### config.mk
export PLATFORM = ihp-sg13g2
export DESIGN_NAME = mc_ctrl
export DESIGN_NICKNAME = d
export VERILOG_FILES = /design/src/rtl/mc_ctrl.sv
export SDC_FILE = /design/constraint.sdc
export NUM_CORES = 1
export LEC_CHECK = 0
export BUFFER_PORTS_ARGS = -buffer_cell sg13g2_buf_2
export CORE_MARGIN = 20
export CORE_UTILIZATION = 37
export CTS_CLUSTER_DIAMETER = 200
export CTS_CLUSTER_SIZE = 6
export DETAILED_ROUTE_END_ITERATION = 10
export GPL_TIMING_DRIVEN = 0
export PLACE_DENSITY = 0.76
export SLEW_MARGIN = 20
export SYNTH_ARGS = -nofsm -noshare
export SYNTH_HDL_FRONTEND = slang
export SYNTH_SLANG_ARGS = --single-unit
### constraint.sdc
create_clock -name clk -period 1 [get_ports clk]
set_input_delay 0.2 -clock clk [delete_from_list [all_inputs] [get_ports clk]]
set_output_delay 0.2 -clock clk [all_outputs]
set_load 0.1 [all_outputs]
### src/rtl/mc_ctrl.sv
// Multi-cycle controller for a five-state IF/ID/EX/MEM/WB datapath.
// Define MC_CTRL_PERF_EN to build the retired-instruction counter; otherwise instret reads 0.
module mc_ctrl #(
  parameter int                OP_W    = 6,
  parameter int                FUNC_W  = 11,
  parameter int                CNT_W   = 32,
  parameter logic [FUNC_W-1:0] ALU_ADD = 11'h020,
  parameter logic [FUNC_W-1:0] ALU_SUB = 11'h022
) (
  input  logic              clk,
  input  logic              rst,
  input  logic [OP_W-1:0]   opcode,
  input  logic [FUNC_W-1:0] func,
  input  logic              equal,
  input  logic              imem_rdy,
  input  logic              dmem_rdy,
  output logic              imem_req,
  output logic              ir_en,
  output logic              pc_en,
  output logic              pc_sel,
  output logic              a_sel,
  output logic              b_sel,
  output logic [FUNC_W-1:0] alu_op,
  output logic              dmem_req,
  output logic              dmem_we,
  output logic              rf_we,
  output logic              wb_sel,
  output logic              mem2reg,
  output logic [2:0]        state,
  output logic              illegal,
  output logic [CNT_W-1:0]  instret
);

  typedef enum logic [2:0] {
    S_IF  = 3'd0,
    S_ID  = 3'd1,
    S_EX  = 3'd2,
    S_MEM = 3'd3,
    S_WB  = 3'd4
  } state_t;

  localparam logic [OP_W-1:0] OP_R   = 6'b000000;
  localparam logic [OP_W-1:0] OP_LW  = 6'b100011;
  localparam logic [OP_W-1:0] OP_SW  = 6'b101011;
  localparam logic [OP_W-1:0] OP_BEQ = 6'b000100;
  localparam logic [OP_W-1:0] OP_J   = 6'b000010;

  state_t          st;
  logic            run;
  logic [OP_W-1:0] op_q;
  logic            eq_q;

  function automatic logic is_legal(input logic [OP_W-1:0] op);
    return (op == OP_R) || (op == OP_LW) || (op == OP_SW) ||
           (op == OP_BEQ) || (op == OP_J);
  endfunction

  assign state = st;

  // run holds fetch off for the cycle in which rst is still being sampled high
  always_ff @(posedge clk) begin
    if (rst) begin
      st      <= S_IF;
      run     <= 1'b0;
      illegal <= 1'b0;
    end else begin
      run <= 1'b1;
      case (st)
        S_IF: if (run && imem_rdy) st <= S_ID;
        S_ID: begin
          if (!is_legal(opcode)) begin
            illegal <= 1'b1;
            st      <= S_IF;
          end else begin
            st <= S_EX;
          end
        end
        S_EX: begin
          case (op_q)
            OP_R:                 st <= S_WB;
            OP_LW, OP_SW, OP_BEQ: st <= S_MEM;
            default:              st <= S_IF;
          endcase
        end
        S_MEM: begin
          if (op_q == OP_BEQ)  st <= S_IF;
          else if (dmem_rdy)   st <= (op_q == OP_LW) ? S_WB : S_IF;
        end
        default: st <= S_IF;
      endcase
    end
  end

  always_ff @(posedge clk) begin
    if (st == S_ID) op_q <= opcode;
    if (st == S_EX) eq_q <= equal;
  end

  always_comb begin
    imem_req = 1'b0;
    ir_en    = 1'b0;
    pc_en    = 1'b0;
    pc_sel   = 1'b0;
    a_sel    = 1'b0;
    b_sel    = 1'b0;
    alu_op   = '0;
    dmem_req = 1'b0;
    dmem_we  = 1'b0;
    rf_we    = 1'b0;
    wb_sel   = 1'b0;
    mem2reg  = 1'b0;
    case (st)
      S_IF: begin
        if (run) begin
          imem_req = 1'b1;
          ir_en    = imem_rdy;
          pc_en    = imem_rdy;
        end
      end
      S_EX: begin
        case (op_q)
          OP_R: begin
            a_sel  = 1'b1;
            alu_op = func;
          end
          OP_LW, OP_SW: begin
            a_sel  = 1'b1;
            b_sel  = 1'b1;
            alu_op = ALU_ADD;
          end
          OP_BEQ: begin
            a_sel  = 1'b1;
            alu_op = ALU_SUB;
          end
          OP_J: begin
            b_sel  = 1'b1;
            alu_op = ALU_ADD;
            pc_en  = 1'b1;
            pc_sel = 1'b1;
          end
          default: ;
        endcase
      end
      S_MEM: begin
        // BEQ reuses MEM to form the target; the PC load is gated by the EX compare
        if (op_q == OP_BEQ) begin
          b_sel  = 1'b1;
          alu_op = ALU_ADD;
          pc_en  = eq_q;
          pc_sel = eq_q;
        end else begin
          dmem_req = 1'b1;
          dmem_we  = (op_q == OP_SW);
        end
      end
      S_WB: begin
        rf_we = 1'b1;
        if (op_q == OP_LW) wb_sel  = 1'b1;
        else               mem2reg = 1'b1;
      end
      default: ;
    endcase
  end

`ifdef MC_CTRL_PERF_EN
  logic            done;
  logic [CNT_W-1:0] cnt;

  assign done = (st == S_WB) ||
                ((st == S_EX) && (op_q == OP_J)) ||
                ((st == S_MEM) && ((op_q == OP_BEQ) || ((op_q == OP_SW) && dmem_rdy)));

  always_ff @(posedge clk) begin
    if (rst)       cnt <= '0;
    else if (done) cnt <= cnt + 1'b1;
  end

  assign instret = cnt;
`else
  assign instret = '0;
`endif

endmodule

* Word level (Yosys, flattened, before mapping)
Cells that the tools add are included.
** Word-level totals
- Flip-flop bits (word level) :: 12
- Output and inout port bits :: 58
- Word-level logic and storage cells :: 66
- Latch bits :: 0
- ROM bits :: 0
- Bits in writable memories :: 0
- Memories :: 0
- Input port bits :: 22
** Cells by class
- Muxes and demuxes :: 33
- Magnitude comparators :: 0
- Add/subtract/negate cells :: 0
- $mul :: 0
- Shift operators :: 0
- Equality and inequality tests :: 14
- Reduce and logical (&&, ||, !) cells :: 13
- Div/mod/pow operators :: 0
- Bitwise operators :: 1
** Operator list (count)
- $pmux W11 S3 :: 1
- $eq A6 B6 Y1 const B :: 4
- $pmux W11 S2 :: 1
- $mux W1 :: 20
- $eq A6 B2 Y1 const B :: 2
- $eq A6 B3 Y1 const B :: 2
- $logic_not A6 Y1 :: 2
- $mux W3 :: 4
- $pmux W3 S4 :: 1
- $eq A3 B2 Y1 const B :: 2
- $mux W6 :: 1
- $pmux W3 S2 :: 1
- $reduce_or A3 Y1 :: 2
- $logic_or A1 B1 Y1 :: 4
- $pmux W1 S2 :: 2
- $reduce_and A2 Y1 :: 2
- $reduce_or A4 Y1 :: 1
- $eq A3 B1 Y1 const B :: 1
- $eq A3 B3 Y1 const B :: 1
- $logic_not A3 Y1 :: 1
- $ne A3 B3 Y1 const B :: 1
- $pmux W1 S3 :: 1
- $mux W2 :: 1
- $ne A2 B2 Y1 const B :: 1
- 2 further kinds :: 2

* Logic depth before layout (Yosys ltp)
Gate-level depths: netlist of the first run.
- Depth after elaboration :: 7
- Gate-level depth with buffers :: 6
- Depth with buffers taken out :: 5

* Least setup slack after synthesis of the first run
No wires, ideal clock.
- Path type :: flip-flop to output port
- Start point :: reg st[1] (netlist: state[1])
- End point :: out pc_en
- Path slack :: -1.224 ns
- Required time :: 0.800 ns
- Buffers on the path :: 0
- Arrival :: 2.024 ns
- Cell stages (with the launch flop) :: 6
- Path through :: dfrbpq_1 nand3b_1 nor2b_1 a22oi_1 nor2b_1 or2_1
** On the way
- Cells in the longest elaborated chain, start to end :: 2
- Elaborated cells on any way between the ends :: 4
- Those cells by class :: eq/ne (2); mux (1); reduce/logical (1)
** RTL lines
- from (decl) :: RTL line 48 : state_t st;
- from (signal assigned) :: RTL line 87 : else if (dmem_rdy) st <= (op_q == OP_LW) ? S_WB : S_IF;
- $eq A3 B2 Y1 / $logic_not A3 Y1 (equally long branches) :: RTL line 112 : case (st)
- $pmux W1 S3 (*) :: RTL line 112
- to (decl) :: RTL line 19 : output logic pc_en,
Every way passes the cells marked *; elsewhere a longest branch is shown, timed or not.

* Worst setup path in the final report of the first run
- Start point :: reg op_q[1]
- End point :: out alu_op[5]
** On the way
- Cells in the longest elaborated chain, start to end :: 4
- Elaborated cells on any way between the ends :: 9
- Those cells by class :: eq/ne (4); mux (3); reduce/logical (2)
** RTL lines
- from (decl) :: RTL line 50 : logic [OP_W-1:0] op_q;
- from (signal assigned) :: RTL line 95 : if (st == S_ID) op_q <= opcode;
- $eq A6 B6 Y1 / $eq A6 B2 Y1 (equally long branches) :: RTL line 121 : case (op_q)
- $reduce_or A3 Y1 (no source line)
- $pmux W11 S3 :: RTL line 121
- $pmux W11 S2 (*) :: RTL line 112
- to (decl) :: RTL line 23 : output logic [FUNC_W-1:0] alu_op,
Marks and branches as above.

==> impl_metrics.env, run 1 <==
export IMPL_grt_use_total_pct=6.80
export IMPL_rsz0062_at_grt="yes"
export IMPL_layout_common_cells="54 x buf_1, 37 x buf_2, 32 x tielo"
export IMPL_crit_end="alu_op[5]"
export IMPL_ys_ff_latch=12
export IMPL_grt_pass1_vias=1106
export IMPL_crit_type="reg -> out"
export IMPL_path_max_fanout=5
export IMPL_fmax_ghz=0.733
export IMPL_endpoint_kind="primary output"
export IMPL_cts_sinks=12
export IMPL_drive_gt1_share_pct=44.8
export IMPL_grt_max_degree=9
export IMPL_drcViolationCount=0
export IMPL_h_tree_depth=1
export IMPL_die_w_um=106
export IMPL_setup_viol=24
export IMPL_yosys_area_top_type="dfrbpq_1"
export IMPL_worst_pin_slew_ns=0.223
export IMPL_cts_root_buffer="buf_2"
export IMPL_antenna_found_initial=0
export IMPL_drtIter0Drc=72
export IMPL_r2r_setup_slack_ns=-0.09
export IMPL_wirelength_um=5720
export IMPL_hold_class="in -> reg"
export IMPL_die_height_um=106
export IMPL_clkTransAtPathRegs_ns=0.08
export IMPL_critPathArrivalTime_ns=1.16
export IMPL_setup_slack_ns=-0.364
export IMPL_syn_area_per_cell_um2=12.8
export IMPL_fin_skew_ns=0.00223
export IMPL_mostFrequentLayoutCell="buf_1"
export IMPL_worst_r2r_startpoint="op_q[5]$_DFFE_PP_"
export IMPL_grt_pass1_wl_um=7950
export IMPL_tap_cells=0
export IMPL_insertion_delay_ns=0.17
export IMPL_ys_seq_area_share_pct=36.6
export IMPL_via_per_inst=4.46
export IMPL_gr_total_overflow=0
export IMPL_setup_worst_path_start="op_q[1]$_DFFE_PP_"
export IMPL_drv_fanout=0
export IMPL_worst_hold_slack_ns=0.151
export IMPL_syn_inst=125
export IMPL_start_kind="register"
export IMPL_slew_headroom_pct=91.1
export IMPL_die_area_mm2=0.0112
export IMPL_final_hold_viol_count=0
export IMPL_violations="negative setup slack"
export IMPL_cts_tree="done"
export IMPL_cts_buffer_depth=2
export IMPL_p_leak_nw=84.6
export IMPL_drtPass1Iterations=4
export IMPL_ys_warn_count=1
export IMPL_ys_types=26
export IMPL_maxCapViolations=0
export IMPL_place_area_mm2=0.00243
export IMPL_cellPowerDensity_mw_per_mm2=488
export IMPL_synthTopCellsByArea="dfrbpq_1 37%, buf_1 14%, and2_1 6.2%, mux2_1 5.6%, a21oi_1 4.0%"
export IMPL_peakVddDrop_uv=8420
export IMPL_area_growth_pct=100
export IMPL_final_area_mm2=0.00321
export IMPL_route_detailed_wl_per_inst_um=22.9
export IMPL_dp_hpwl_um=4230
export IMPL_final_setup_tns_ns=-6.37
export IMPL_cts_buffers=3
export IMPL_status="complete, but fails checks"
export IMPL_yosys_most_used_dff="dfrbpq_1"
export IMPL_r2r_cells=7
export IMPL_cp_required_ns=0.80
export IMPL_start_util_pct=40.7
export IMPL_ant_nets=0
export IMPL_fp_row_count=16
export IMPL_post_route_period_util_pct=136
export IMPL_portBuffers=47
export IMPL_gp_congestion=0.547
export IMPL_min_period_ns=1.36
export IMPL_maxSlewViolCount=0
export IMPL_vias=1115
export IMPL_r2r_end="state[1]$_SDFFE_PP0P_"
export IMPL_core_area_mm2=0.00395
export IMPL_syn_area_mm2=0.00161
export IMPL_nets=273
export IMPL_io_pin_count=80
export IMPL_n_antenna_cell=0
export IMPL_synth_top_cell_area_share_pct=36.6
worst min path at each step:
stage,slack (ns),cells after the start,from,to
final,0.15,2,rst,run$_DFF_P_
after detailed placement,0.29,2,illegal$_SDFFE_PP0P_,illegal$_SDFFE_PP0P_
after global placement,0.28,2,illegal$_SDFFE_PP0P_,illegal$_SDFFE_PP0P_
after floorplan,0.25,1,rst,run$_DFF_P_
after global routing,0.14,2,rst,illegal$_SDFFE_PP0P_
after CTS,0.14,2,rst,illegal$_SDFFE_PP0P_
power breakdown:
part           total (W)  internal (W)  switching (W)
Sequential      0.000784      0.000743      0.0000407
Combinational   0.000609      0.000184       0.000424
Clock           0.000176     0.0000714       0.000104
metal layers:
| layer | vias up | routed length [µm] | global-route usage [%] |
|---|---|---|---|
| Metal5 | - | 0 | 0 |
| Metal4 | 0 | 125 | 0 |
| Metal3 | 28 | 2410 | 10.0 |
| Metal2 | 497 | 3190 | 18.2 |
| Metal1 | 590 | - | - |
critical path, cell delays in order, from the launching register on:
cell and delay (ns):
dfrbpq_2 0.21, nor2b_2 0.12, nand4_1 0.13, buf_2 0.13
a21oi_1 0.08, a21o_2 0.10, nand2b_1 0.10, buf_8 0.12
flip-flops by register name, summed over array words and instances (netlist names):
register and cells:
eq_q 1, illegal 1, op_q 6, run 1
state 3
through the flow:
step	setup WS, ns	std cells	util, %	total power, W
floorplan	-0.637	167	-	0.00120
CTS	-0.366	241	77.7	0.00152
global placement	-0.479	214	61.3	0.00126
detailed placement	-0.552	216	61.7	0.00127
finish	-0.364	250	81.4	0.00157
global route	-0.446	250	81.4	0.00163
area by class of cell:
| type | instances | area, µm² |
|---|---|---|
| Buffer | 33 | 241 |
| Clock buffer | 4 | 34.5 |
| Fill cell | 147 | 735 |
| Inverter | 11 | 78.0 |
| Multi-Input combinational cell | 67 | 813 |
| Sequential cell | 12 | 604 |
| Tie cell | 44 | 319 |
| Timing Repair Buffer | 79 | 1120 |
Yosys cell counts (2+ instances only):
master,n
a21o_1,3
a21oi_1,7
and2_1,11
buf_1,32
dfrbpq_1,12
inv_1,11
mux2_1,5
nand2_1,5
nand4_1,2
nor2_1,5
nor2b_1,6
nor3_1,5
nor3_2,3
o21ai_1,6
logic make-up (layout without fill, tap and decap cells):
family / Yosys count / count (layout) / share of synthesized area [%]
AO/OA/AOI/OAI: 17 / 17 / 10.4
buffers and inverters: 44 / 127 / 18.8
flip-flops: 12 / 12 / 36.6
multiplexers: 5 / 5 / 5.65
other: 2 / 44 / 0.904
AND/OR/NAND/NOR: 45 / 45 / 27.7
timing repair:
action,in CTS,in global routing
setup buffers,22,14
setup endpoints to repair,25,25
gates resized for setup,63,17
pin swaps,10,8
hold buffers,0,0
endpoints found under the hold margin,0,0
(Power assumes the default switching activity.)
==> inputs of run 2 (changes only) <==
CORE_UTILIZATION = 41   (was 37)
PLACE_DENSITY = 0.8   (was 0.76)
clock period = 1.47 ns   (was 1 ns; I/O delays follow)
==> run 2 against run 1 <==
Against the previous run: the run still ends with negative setup slack unresolved; highest routed layer unchanged; sequential power shrank 32%; register-to-register slack better by 0.20 ns; critical path depth down 1; die area down 6.1%; routed wire length fell by 3.9%; critical path type unchanged; non-clock buffer count is 12 lower.
==> impl_metrics.env, run 2 (synthesis results as in run 1) <==
export IMPL_switchingPower_w=0.000372
export IMPL_route_detailed_wl_per_inst_um=23.1
export IMPL_p_sw_share_pct=36.2
export IMPL_cts_buffers=3
export IMPL_p_seq_share_pct=51.7
export IMPL_worst_r2r_startpoint="state[1]$_SDFFE_PP0P_"
export IMPL_die_w_um=103
export IMPL_maxSlewViolCount=0
export IMPL_drtIter0Drc=55
export IMPL_min_period_ns=1.50
export IMPL_start_util_pct=45.4
export IMPL_path_max_fanout=8
export IMPL_n_antenna_cell=0
export IMPL_r2r_setup_slack_ns=0.11
export IMPL_insertion_delay_ns=0.17
export IMPL_fin_skew_ns=0.0141
export IMPL_drive_gt1_share_pct=37.8
export IMPL_final_setup_tns_ns=-0.158
export IMPL_gr_total_overflow=0
export IMPL_fin_cells=238
export IMPL_p_int_w=0.000656
export IMPL_grt_pass1_wl_um=7310
export IMPL_die_area_mm2=0.0105
export IMPL_fmax_ghz=0.665
export IMPL_via_per_inst=4.31
export IMPL_cellPowerDensity_mw_per_mm2=349
export IMPL_setup_slack_ns=-0.0337
export IMPL_grt_pass1_vias=982
export IMPL_cts_root_buffer="buf_2"
export IMPL_hold_class="in -> reg"
export IMPL_maxCapViolations=0
export IMPL_place_inst=216
export IMPL_drtPass1Iterations=4
export IMPL_largest_register="op_q"
export IMPL_fp_row_count=15
export IMPL_place_area_mm2=0.00241
export IMPL_cts_tree="done"
export IMPL_crit_end="alu_op[0]"
export IMPL_cts_buffer_depth=2
export IMPL_nets=261
export IMPL_endpoint_kind="primary output"
export IMPL_antenna_found_initial=0
export IMPL_grt_max_degree=9
export IMPL_wirelength_um=5500
export IMPL_worst_pin_slew_ns=0.227
export IMPL_clkPwrFrac_pct=11.4
export IMPL_portBuffers=47
export IMPL_largest_reg_flops=6
export IMPL_r2r_cells=11
export IMPL_status="complete, but fails checks"
export IMPL_crit_type="reg -> out"
export IMPL_area_growth_pct=83.4
export IMPL_core_area_mm2=0.00354
export IMPL_start_kind="register"
export IMPL_die_height_um=103
export IMPL_rsz0062_at_grt="yes"
export IMPL_vias=1026
export IMPL_drcViolationCount=0
export IMPL_violations="negative setup slack"
export IMPL_grt_use_total_pct=6.52
export IMPL_power_frac_comb_pct=36.9
export IMPL_tap_cells=0
export IMPL_dp_hpwl_um=4260
export IMPL_clkTransAtPathRegs_ns=0.08
export IMPL_peakVddDrop_uv=3710
export IMPL_p_leak_nw=68.8
export IMPL_r2r_end="state[2]$_SDFFE_PP0P_"
export IMPL_cts_sinks=12
export IMPL_cp_required_ns=1.18
export IMPL_post_route_period_util_pct=102
export IMPL_final_hold_viol_count=0
export IMPL_io_pin_count=80
export IMPL_critPathArrivalTime_ns=1.21
export IMPL_layout_common_cells="51 x buf_1, 37 x buf_2, 32 x tielo"
export IMPL_drv_fanout=0
export IMPL_final_area_mm2=0.00294
export IMPL_slew_headroom_pct=90.9
export IMPL_setup_viol=8
export IMPL_h_tree_depth=1
export IMPL_gp_congestion=0.594
export IMPL_mostFrequentLayoutCell="buf_1"
export IMPL_setup_worst_path_start="state[1]$_SDFFE_PP0P_"
export IMPL_ant_nets=0
[run 2: how the worst min path moves through the flow]
stage                           endpoint            startpoint  cells past startpoint
floorplan                 eq_q$_DFFE_PP_        eq_q$_DFFE_PP_                      1
global placement    illegal$_SDFFE_PP0P_  illegal$_SDFFE_PP0P_                      2
detailed placement  illegal$_SDFFE_PP0P_  illegal$_SDFFE_PP0P_                      2
CTS                          run$_DFF_P_                   rst                      2
global route        illegal$_SDFFE_PP0P_                   rst                      2
finish              illegal$_SDFFE_PP0P_                   rst                      2
[run 2: per-stage QoR]
stage / total power (W) / utilization (%) / worst slack (ns) / hold slack [ns]
after detailed placement: 0.000865 / 68.2 / -0.168 / 0.307
final: 0.00103 / 83.2 / -0.0337 / 0.250
after CTS: 0.000991 / 76.4 / 0.00326 / 0.247
after floorplan: 0.000815 / - / -0.261 / 0.299
after global routing: 0.00107 / 83.2 / -0.115 / 0.233
after global placement: 0.000857 / 67.8 / -0.0813 / 0.277
[run 2: metal layers]
| layer | global-route usage [%] | vias up | routed length (µm) |
|---|---|---|---|
| Metal1 | - | 564 | - |
| Metal3 | 9.84 | 19 | 2250 |
| Metal2 | 17.2 | 443 | 3160 |
| Metal5 | 0 | - | 0 |
| Metal4 | 0 | 0 | 94 |
[run 2: layout make-up]
class,count,area [µm²]
repair buffers,67,911
multi-input cells,67,777
flip-flops and latches,12,602
fillers,133,593
tie cells,44,319
plain buffers,33,241
inverters,11,59.9
clock buffers,4,34.5
[run 2: power by group through the flow]
stage                     Combinational [W]  Clock [W]  Sequential [W]
after floorplan                    0.000273          0        0.000542
after global placement             0.000323          0        0.000534
after detailed placement           0.000328          0        0.000537
after CTS                          0.000344   0.000120        0.000527
after global routing               0.000400   0.000134        0.000535
final                              0.000379   0.000118        0.000532
[run 2: worst max-delay path: stages, from the launching register on]
cell	delay, ns
dfrbpq_2	0.24
nor2b_1	0.15
nand2_2	0.12
nor3_2	0.18
buf_8	0.13
and2_2	0.12
buf_8	0.11
[run 2: what timing repair did]
action                                  CTS  global route
cloned                                    0             0
hold buffers                              0             0
pin swaps                                 2             9
endpoints found under the setup margin   18            19
endpoints found under the hold margin     0             0
setup buffers                            14             7
resized for setup                        25            22
==> inputs of run 3 (changes only) <==
BUFFER_PORTS_ARGS = -buffer_cell sg13g2_buf_4   (was -buffer_cell sg13g2_buf_2)
CORE_AREA = 20 20 83 86   (was not set)
CORE_MARGIN = not set   (was 20)
CORE_UTILIZATION = not set   (was 41)
DIE_AREA = 0 0 103 106   (was not set)
clock period = 1.9 ns   (was 1.47 ns; I/O delays follow)
==> run 3 against run 2 <==
Against the previous run: the run now ends clean; clock skew fell by 0.0060 ns; non-clock buffer count fell by 15; register-to-register slack improved by 0.66 ns.
==> impl_metrics.env, run 3 (synthesis results as in run 1) <==
export IMPL_crit_chain="nor4_2, nand2b_2, nor3_2, buf_1, and2_1, buf_4"
export IMPL_start_util_pct=42.5
export IMPL_grt_pass1_vias=937
export IMPL_hold_buffers=0
export IMPL_dp_slack_ns=0.299
export IMPL_fin_cells=223
export IMPL_cts_buffer_depth=2
export IMPL_hold_class="reg -> reg"
export IMPL_die_w_um=103
export IMPL_grt_max_degree=9
export IMPL_tap_cells=0
export IMPL_fp_row_count=16
export IMPL_gr_total_overflow=0
export IMPL_cpPeakStageDelay_ns=0.24
export IMPL_cp_top_family="simple AND/OR/NAND/NOR gates"
export IMPL_slew_headroom_pct=91.0
export IMPL_place_inst=216
export IMPL_cts_root_buffer="buf_2"
export IMPL_dp_hpwl_um=4250
export IMPL_crit_type="reg -> out"
export IMPL_drtPass1Iterations=4
export IMPL_die_height_um=106
export IMPL_drv_fanout=0
export IMPL_final_setup_tns_ns=0
export IMPL_path_max_fanout=8
export IMPL_nets=246
export IMPL_largest_reg_flops=6
export IMPL_cp_required_ns=1.52
export IMPL_via_per_inst=4.11
export IMPL_critPathArrivalTime_ns=1.38
export IMPL_die_area_mm2=0.0109
export IMPL_maxSlewViolCount=0
export IMPL_rsz0062_at_grt="no"
export IMPL_h_tree_depth=1
export IMPL_cts_tree="done"
export IMPL_antenna_found_initial=0
export IMPL_vias=916
export IMPL_mostFrequentLayoutCell="buf_4"
export IMPL_route_detailed_wl_per_inst_um=21.1
export IMPL_peakVddDrop_uv=3810
export IMPL_r2r_setup_slack_ns=0.77
export IMPL_place_area_mm2=0.00262
export IMPL_ant_nets=0
export IMPL_finalPower_w=0.000771
export IMPL_cellPowerDensity_mw_per_mm2=288
export IMPL_io_pin_count=80
export IMPL_n_antenna_cell=0
export IMPL_final_hold_viol_count=0
export IMPL_clkTransAtPathRegs_ns=0.07
export IMPL_largest_register="op_q"
export IMPL_wirelength_um=4710
export IMPL_portBuffers=47
export IMPL_setup_slack_ns=0.145
export IMPL_drcViolationCount=0
export IMPL_worst_pin_slew_ns=0.226
export IMPL_path_buf_inv=2
export IMPL_gp_congestion=0.597
export IMPL_cts_sinks=12
export IMPL_area_growth_pct=66.7
export IMPL_drtIter0Drc=45
export IMPL_slowest_stage="nor4_2"
export IMPL_p_leak_nw=88.0
export IMPL_grt_pass1_wl_um=6740
export IMPL_maxCapViolations=0
export IMPL_cts_repair_resized=0
export IMPL_layout_common_cells="47 x buf_4, 38 x buf_1, 32 x tielo"
export IMPL_fin_skew_ns=0.00805
export IMPL_insertion_delay_ns=0.17
export IMPL_status="finished clean"
export IMPL_post_route_period_util_pct=92.4
export IMPL_cts_buffers=3
export IMPL_core_area_mm2=0.00377
export IMPL_final_area_mm2=0.00268
export IMPL_endpoint_kind="primary output"
export IMPL_min_period_ns=1.76
export IMPL_grt_use_total_pct=5.78
export IMPL_start_kind="register"
export IMPL_setup_viol=0
export IMPL_fmax_ghz=0.570
export IMPL_drive_gt1_share_pct=27.8
[run 3: cell count changes in the layout (fill, tap and decap cells not counted), moves of 6 or more]
cell    before  now
and2_2       9    0
buf_2       37    4
buf_1       51   38
buf_4        3   47
buf_16       6    0
and2_1       2   11
buf_8        7    0
[run 3: metrics by stage]
stage	hold slack (ns)	util, %
after CTS	0.322	70.3
after detailed placement	0.300	69.4
final	0.311	70.9
after global placement	0.279	69.0
after global routing	0.333	70.9
after floorplan	0.299	-
[run 3: cell type report]
class,instances,area [µm²]
plain buffers,33,241
clock buffers,4,34.5
fillers,192,1100
inverters,11,59.9
multi-input cells,67,709
flip-flops and latches,12,593
tie cells,44,319
repair buffers,52,719
[run 3: worst reg2reg max path, stage by stage, from the launching register on]
cell	delay, ns
dfrbpq_1	0.25
nor2b_1	0.16
nand4_1	0.16
buf_2	0.14
nor3_1	0.13
nor2_2	0.06
nor3_2	0.09
[run 3: timing repair]
action / 4_1_cts / 5_1_grt
endpoints found under the setup margin: 0 / 8
setup buffers: 0 / 3
hold endpoints to repair: 0 / 0
[run 3: worst paths after layout]
kind,startpoint,cells after the start,end
hold / removal,illegal$_SDFFE_PP0P_,2,illegal$_SDFFE_PP0P_
setup reg to reg,op_q[2]$_DFFE_PP_,6,state[2]$_SDFFE_PP0P_
hold reg to reg,illegal$_SDFFE_PP0P_,2,illegal$_SDFFE_PP0P_
setup / recovery,op_q[0]$_DFFE_PP_,6,alu_op[3]
[run 3: report_power, final]
| group | switching, W | total (W) | internal [W] |
|---|---|---|---|
| clock network | 0.0000506 | 0.0000882 | 0.0000375 |
| logic | 0.000196 | 0.000273 | 0.0000777 |
| registers | 0.0000248 | 0.000410 | 0.000385 |
[run 3: per-layer routing]
| metal | track usage (%) | part of all wire (%) | vias to the layer above | wire [µm] |
|---|---|---|---|---|
| Metal1 | - | - | 536 | - |
| Metal2 | 15.3 | 56 | 374 | 2620 |
| Metal3 | 8.79 | 44 | 6 | 2060 |
| Metal4 | 0 | 0.59 | 0 | 28 |
| Metal5 | 0 | 0 | - | 0 |
